$ cat config.mk
export PLATFORM = ihp-sg13g2
export DESIGN_NAME = hdmi_data_island_decoder
export DESIGN_NICKNAME = d
export VERILOG_FILES = /design/src/rtl/hdmi_data_island_decoder.sv
export SDC_FILE = /design/constraint.sdc
export NUM_CORES = 2
export LEC_CHECK = 0
export BUFFER_PORTS_ARGS = -buffer_cell sg13g2_buf_2
export CAP_MARGIN = 5
export CORE_MARGIN = 25
export CORE_UTILIZATION = 35
export CTS_CLUSTER_DIAMETER = 120
export CTS_CLUSTER_SIZE = 5
export DETAILED_ROUTE_END_ITERATION = 16
export PLACE_DENSITY = 0.64
export SYNTH_ARGS = -nofsm -noshare
export SYNTH_HDL_FRONTEND = slang
export SYNTH_SLANG_ARGS = --single-unit
$ cat constraint.sdc
create_clock -name i_pixclk -period 19.4 [get_ports i_pixclk]
set_input_delay 1.94 -clock i_pixclk [delete_from_list [all_inputs] [get_ports i_pixclk]]
set_output_delay 1.94 -clock i_pixclk [all_outputs]
set_load 0.02 [all_outputs]
$ cat src/rtl/hdmi_data_island_decoder.sv
// ============================================================================
// hdmi_data_island_decoder: reassembles TERC4-decoded data-island nibbles into
// HDMI packets, checks BCH parity, tracks syncs and latches ACR CTS/N.
// Revision: 1.0
// ============================================================================
`default_nettype none

module hdmi_data_island_decoder #(
    parameter bit         ACR_REQUIRE_ECC = 1'b1,
    parameter logic [7:0] HDR_TYPE_ACR    = 8'h01
) (
    input  logic        i_pixclk,
    input  logic        i_reset,
    input  logic        i_data,
    input  logic [3:0]  i_d0,
    input  logic [3:0]  i_d1,
    input  logic [3:0]  i_d2,
    output logic        o_hSync,
    output logic        o_vSync,
    output logic        o_pkt_valid,
    output logic        o_pkt_first,
    output logic [23:0] o_hdr,
    output logic [55:0] o_sub0,
    output logic [55:0] o_sub1,
    output logic [55:0] o_sub2,
    output logic [55:0] o_sub3,
    output logic        o_hdr_err,
    output logic [3:0]  o_sub_err,
    output logic        o_frame_err,
    output logic [19:0] o_cts,
    output logic [19:0] o_n
);

    function automatic logic [7:0] bch_step(input logic [7:0] code, input logic b);
        bch_step = {code[6:0], 1'b0} ^ ((code[7] ^ b) ? 8'hC1 : 8'h00);
    endfunction

    logic [4:0]  k_next;
    logic        island;
    logic        first;
    logic [23:0] hdr_sh;
    logic [6:0]  hdr_par;
    logic [7:0]  hdr_crc;
    logic [55:0] sub_sh  [4];
    logic [5:0]  sub_par [4];
    logic [7:0]  sub_crc [4];

    logic        start;
    logic        sync_err;
    logic        drop_err;
    logic [4:0]  k_cur;
    logic        first_cur;
    logic        done;
    logic        hdr_err_w;
    logic [3:0]  sub_err_w;
    logic        acr_ok;

    always_comb begin
        start     = i_data && !island;
        sync_err  = i_data && !i_d0[3] && !start && ((k_next != 5'd0) || !first);
        drop_err  = !i_data && island && (k_next != 5'd0);
        // A misplaced sync nibble restarts framing as a fresh first packet
        k_cur     = (start || sync_err) ? 5'd0 : k_next;
        first_cur = (start || sync_err) ? 1'b1 : first;
        done      = i_data && (k_cur == 5'd31);
        hdr_err_w = (hdr_crc != {hdr_par, i_d0[2]});
        sub_err_w = 4'b0000;
        for (int n = 0; n < 4; n++) begin
            sub_err_w[n] = (sub_crc[n] != {sub_par[n], i_d1[n], i_d2[n]});
        end
        acr_ok    = (hdr_sh[7:0] == HDR_TYPE_ACR) &&
                    (!ACR_REQUIRE_ECC || (!hdr_err_w && !sub_err_w[0]));
    end

    always_ff @(posedge i_pixclk or posedge i_reset) begin
        if (i_reset) begin
            k_next      <= 5'd0;
            island      <= 1'b0;
            first       <= 1'b0;
            hdr_sh      <= '0;
            hdr_par     <= '0;
            hdr_crc     <= '0;
            for (int n = 0; n < 4; n++) begin
                sub_sh[n]  <= '0;
                sub_par[n] <= '0;
                sub_crc[n] <= '0;
            end
            o_hSync     <= 1'b0;
            o_vSync     <= 1'b0;
            o_pkt_valid <= 1'b0;
            o_pkt_first <= 1'b0;
            o_hdr       <= '0;
            o_sub0      <= '0;
            o_sub1      <= '0;
            o_sub2      <= '0;
            o_sub3      <= '0;
            o_hdr_err   <= 1'b0;
            o_sub_err   <= '0;
            o_frame_err <= 1'b0;
            o_cts       <= '0;
            o_n         <= '0;
        end else begin
            island      <= i_data;
            o_pkt_valid <= done;
            o_frame_err <= sync_err || drop_err;
            if (i_data) begin
                o_hSync <= i_d0[0];
                o_vSync <= i_d0[1];
                k_next  <= k_cur + 5'd1;
                first   <= (k_cur == 5'd31) ? 1'b0 : first_cur;
                if (k_cur < 5'd24) begin
                    hdr_sh  <= {i_d0[2], hdr_sh[23:1]};
                    hdr_crc <= bch_step((k_cur == 5'd0) ? 8'h00 : hdr_crc, i_d0[2]);
                end else begin
                    hdr_par <= {hdr_par[5:0], i_d0[2]};
                end
                for (int n = 0; n < 4; n++) begin
                    if (k_cur < 5'd28) begin
                        sub_sh[n]  <= {i_d2[n], i_d1[n], sub_sh[n][55:2]};
                        sub_crc[n] <= bch_step(bch_step((k_cur == 5'd0) ? 8'h00 : sub_crc[n],
                                                        i_d1[n]), i_d2[n]);
                    end else begin
                        sub_par[n] <= {sub_par[n][3:0], i_d1[n], i_d2[n]};
                    end
                end
            end else begin
                k_next <= 5'd0;
            end
            if (done) begin
                o_pkt_first <= first_cur;
                o_hdr       <= hdr_sh;
                o_sub0      <= sub_sh[0];
                o_sub1      <= sub_sh[1];
                o_sub2      <= sub_sh[2];
                o_sub3      <= sub_sh[3];
                o_hdr_err   <= hdr_err_w;
                o_sub_err   <= sub_err_w;
                if (acr_ok) begin
                    o_cts <= {sub_sh[0][11:8], sub_sh[0][23:16], sub_sh[0][31:24]};
                    o_n   <= {sub_sh[0][35:32], sub_sh[0][47:40], sub_sh[0][55:48]};
                end
            end
        end
    end

endmodule

`default_nettype wire

==> impl_metrics.yaml <==
pwr:
  power.ir.vdd_worst_uv: 786
  power.leakage_uw: 4.96
  power_density_nw_per_um2: 74.4
grt:
  global_route.usage.metal4_pct: 0.0126
  grt_use_metal3_pct: 10.7
  grt_pass1_wl_um: 123000
  global_route_metal2_utilization_pct: 15.2
  grt_antenna_before_repair: 0
  grt_pass1_vias: 15600
  residual_overflow_from_global_routing: 0
  maximum_number_of_pins_on_one_net_before_global_route_repair: 17
  grt_busiest_layer: "Metal2"
  grt.total_usage_pct: 6.38
place:
  pre_cts_slack_ns: 15.01
  finalWeightedCongestion: 0.541
  placement.io_buffers: 312
  dp.final_hpwl_um: 61500
cts:
  htreeDepth: 5
  cts.clk_slew.worst_paths_ns: 0.02
  clk_latency_ns: 0.40
  cts_resized: 0
  hold_buffers: 0
  cts_root_buffer: "sg13g2_buf_16"
  cts_tree: "done"
  cts_num_sinks: 624
  cts.path.max_buffers: 4
  cts_made_buffers: 175
  postCtsSetupBuffers: 0
finish:
  post_route_cells_drive_above_1_share_pct: 22.6
  area_delta_synth_final_pct: 25.4
  fin_nets: 2188
  antenna-diode-count: 0
sta:
  worst_slew_margin_rel_pct: 78.6
  timing.final.hold_violations: 0
  slew_violations: 0
  min_period_ns: 3.94
  setup_viol_count_final: 0
  worstMarginPinSlew_ns: 0.537
  worst_slack_ns: 15.46
  fin_crit_sh_pct: 20.3
  skew_ns: 0.0224
  achievable-frequency_ghz: 0.254
  grt_setup_unrepaired: "false"
  totalNegativeSetupSlack_ns: 0
  pins_over_their_fanout_limit: 1
floorplan:
  fp-row-count: 94
  fp.dieArea_sq_um: 166000
  tapCellCount: 0
  starting_density_of_the_core_pct: 35.3
  core_area_sq_um: 127000
  die_width_um: 408
  floorplan.io_pins: 313
  height_of_the_chip_um: 408
critical_path:
  required_ns: 19.68
  dominant_cell_type_by_count_on_the_critical_path: "sg13g2_buf_1"
  cpPeakStageDelay_ns: 0.51
  timing.critical_path.cells: "buf_2 -> and4_1 -> nand4_1 -> nor4_2 -> nand4_1 -> buf_1 -> buf_1 -> buf_1 -> mux2_1"
  end_kind: "register"
  category_of_the_critical_setup_timing_path: "in -> reg"
  worst_path_max_delay_cell: "sg13g2_nand4_1"
  critPathMaxFanout: 8
  crit_path_start_kind: "input pin"
  cp_data_arrival_time_ns: 4.22
drt:
  routedWlPerCell_um: 37.8
  routed-via-count: 13900
  routed_wl_um: 82300
  viasPerCell: 6.37
  length_of_the_first_detailed_routing_pass_in_iterations: 4
  drc: 0
  drt_iter0_markers: 585
  ant_nets: 0
logic_synthesis:
  synth_area_sq_um: 44800
  yosysSeqAreaShare_pct: 68.2
  synth.net_count: 1602
  ys_seq_elements: 624
  top_cells_by_count_synth: "624 x sg13g2_dfrbpq_1, 568 x sg13g2_mux2_1, 60 x sg13g2_buf_1"
  post_synth_num_cell_types: 28
  yosys.cell_count.top_type: "sg13g2_dfrbpq_1"
  syn_avg_cell_area_sq_um: 28.3
  synthesis.instances: 1587
  synth.top_cell.area_share_pct: 68.2
  synthTopCellsByArea: "sg13g2_dfrbpq_1 68%, sg13g2_mux2_1 23%, sg13g2_xnor2_1 1.4%"
  synth_area_leader_cell: "sg13g2_dfrbpq_1"
  yosys_most_used_dff: "sg13g2_dfrbpq_1"
  yosysWarningCount: 1
run_status:
  failed_checks: "fanout limit"
  outcome: "finished, violations left"
worst_hold_path:
  holdCritPathClass: "reg -> reg"
job:
  timing.max_cap.violations: 0
## stage by stage
step	instances	util, %	hold WS [ns]	total power, uW	cell area (sq um)
after CTS	2177	44.3	0.286	4200	56200
after floorplan	1587	-	0.281	2360	44800
after global routing	2177	44.3	0.276	4300	56200
after detailed placement	1996	38.0	0.285	2380	48200
final	2177	44.3	0.283	4180	56200
after global placement	1996	38.0	0.276	2370	48200
## cells by family (layout without fill, tap and decap cells)
kind of cell,after synthesis,after routing,share of synthesized area (%)
XOR/XNOR,79,79,2.56
flip-flops,624,624,68.2
AND/OR/NAND/NOR,114,114,2.25
multiplexers,568,568,23.0
AO/OA/AOI/OAI,65,65,1.48
buffers and inverters,137,727,2.54
## layout make-up
class                           count  area, sq um
Fill cell                        6817        70700
Sequential cell                   624        30600
Multi-Input combinational cell    826        13100
Clock buffer                      177         8030
Timing Repair Buffer              520         4340
Inverter                           26          142
Clock inverter                      4         25.4
## path summary, 6_finish.rpt
kind,from,end,slack (ns),cells past startpoint
worst min-delay path,o_pkt_first$_DFFE_PP0P_,o_pkt_first$_DFFE_PP0P_,0.28,2
worst max register to register,k_next[4]$_DFF_PP0_,o_n[10]$_DFFE_PP0P_,16.87,8
worst min register to register,o_pkt_first$_DFFE_PP0P_,o_pkt_first$_DFFE_PP0P_,0.28,2
worst max-delay path,i_d0[3],o_n[10]$_DFFE_PP0P_,15.46,9
max in group asynchronous,i_reset,hdr_par[0]$_DFFE_PP0P_,15.72,9
min in group asynchronous,i_reset,o_sub3[18]$_DFFE_PP0P_,1.89,2
## report_power, final
part,internal (uW),switching (uW),total [uW]
logic,124,61.6,186
registers,2040,135,2180
clock network,1320,492,1820
total,3490,689,4180
## sequential cells by signal (all words and copies together) (netlist names), 20 cells and up
register	flops
hdr_sh	24
o_cts	20
o_hdr	24
o_n	20
o_sub0	56
o_sub1	56
o_sub2	56
o_sub3	56
sub_crc	32
sub_par	24
sub_sh	224
## layer usage
layer	wire, um	up-vias
Metal3	38200	71
Metal2	43600	6520
Metal1	-	7278
Metal5	0	-
Metal4	494	0
## placed cells by master (no fill, tap or decap), types with 2 or more instances in the layout
master / instances
sg13g2_dfrbpq_1: 624
sg13g2_mux2_1: 568
sg13g2_buf_2: 312
sg13g2_buf_1: 208
sg13g2_buf_16: 177
sg13g2_nand2_1: 50
sg13g2_xnor2_1: 44
sg13g2_xor2_1: 35
sg13g2_inv_1: 28
sg13g2_o21ai_1: 26
sg13g2_a22oi_1: 24
sg13g2_nor2_1: 11
sg13g2_nand3_1: 9
sg13g2_nor4_1: 8
sg13g2_nand4_1: 8
sg13g2_a21oi_1: 7
sg13g2_a21o_1: 6
sg13g2_nor3_1: 6
sg13g2_and2_1: 5
sg13g2_nand3b_1: 5
sg13g2_and3_1: 4
sg13g2_and4_1: 2
sg13g2_nand2b_1: 2
sg13g2_a221oi_1: 2
sg13g2_nor2b_1: 2
sg13g2_inv_2: 2
## critical path, delay by kind of cell
family	cells	cell delay, ns
buf+inv	4	0.82
mux	1	0.18
simple gates	4	1.28
Note: power is estimated with default switching activity, not from simulation.
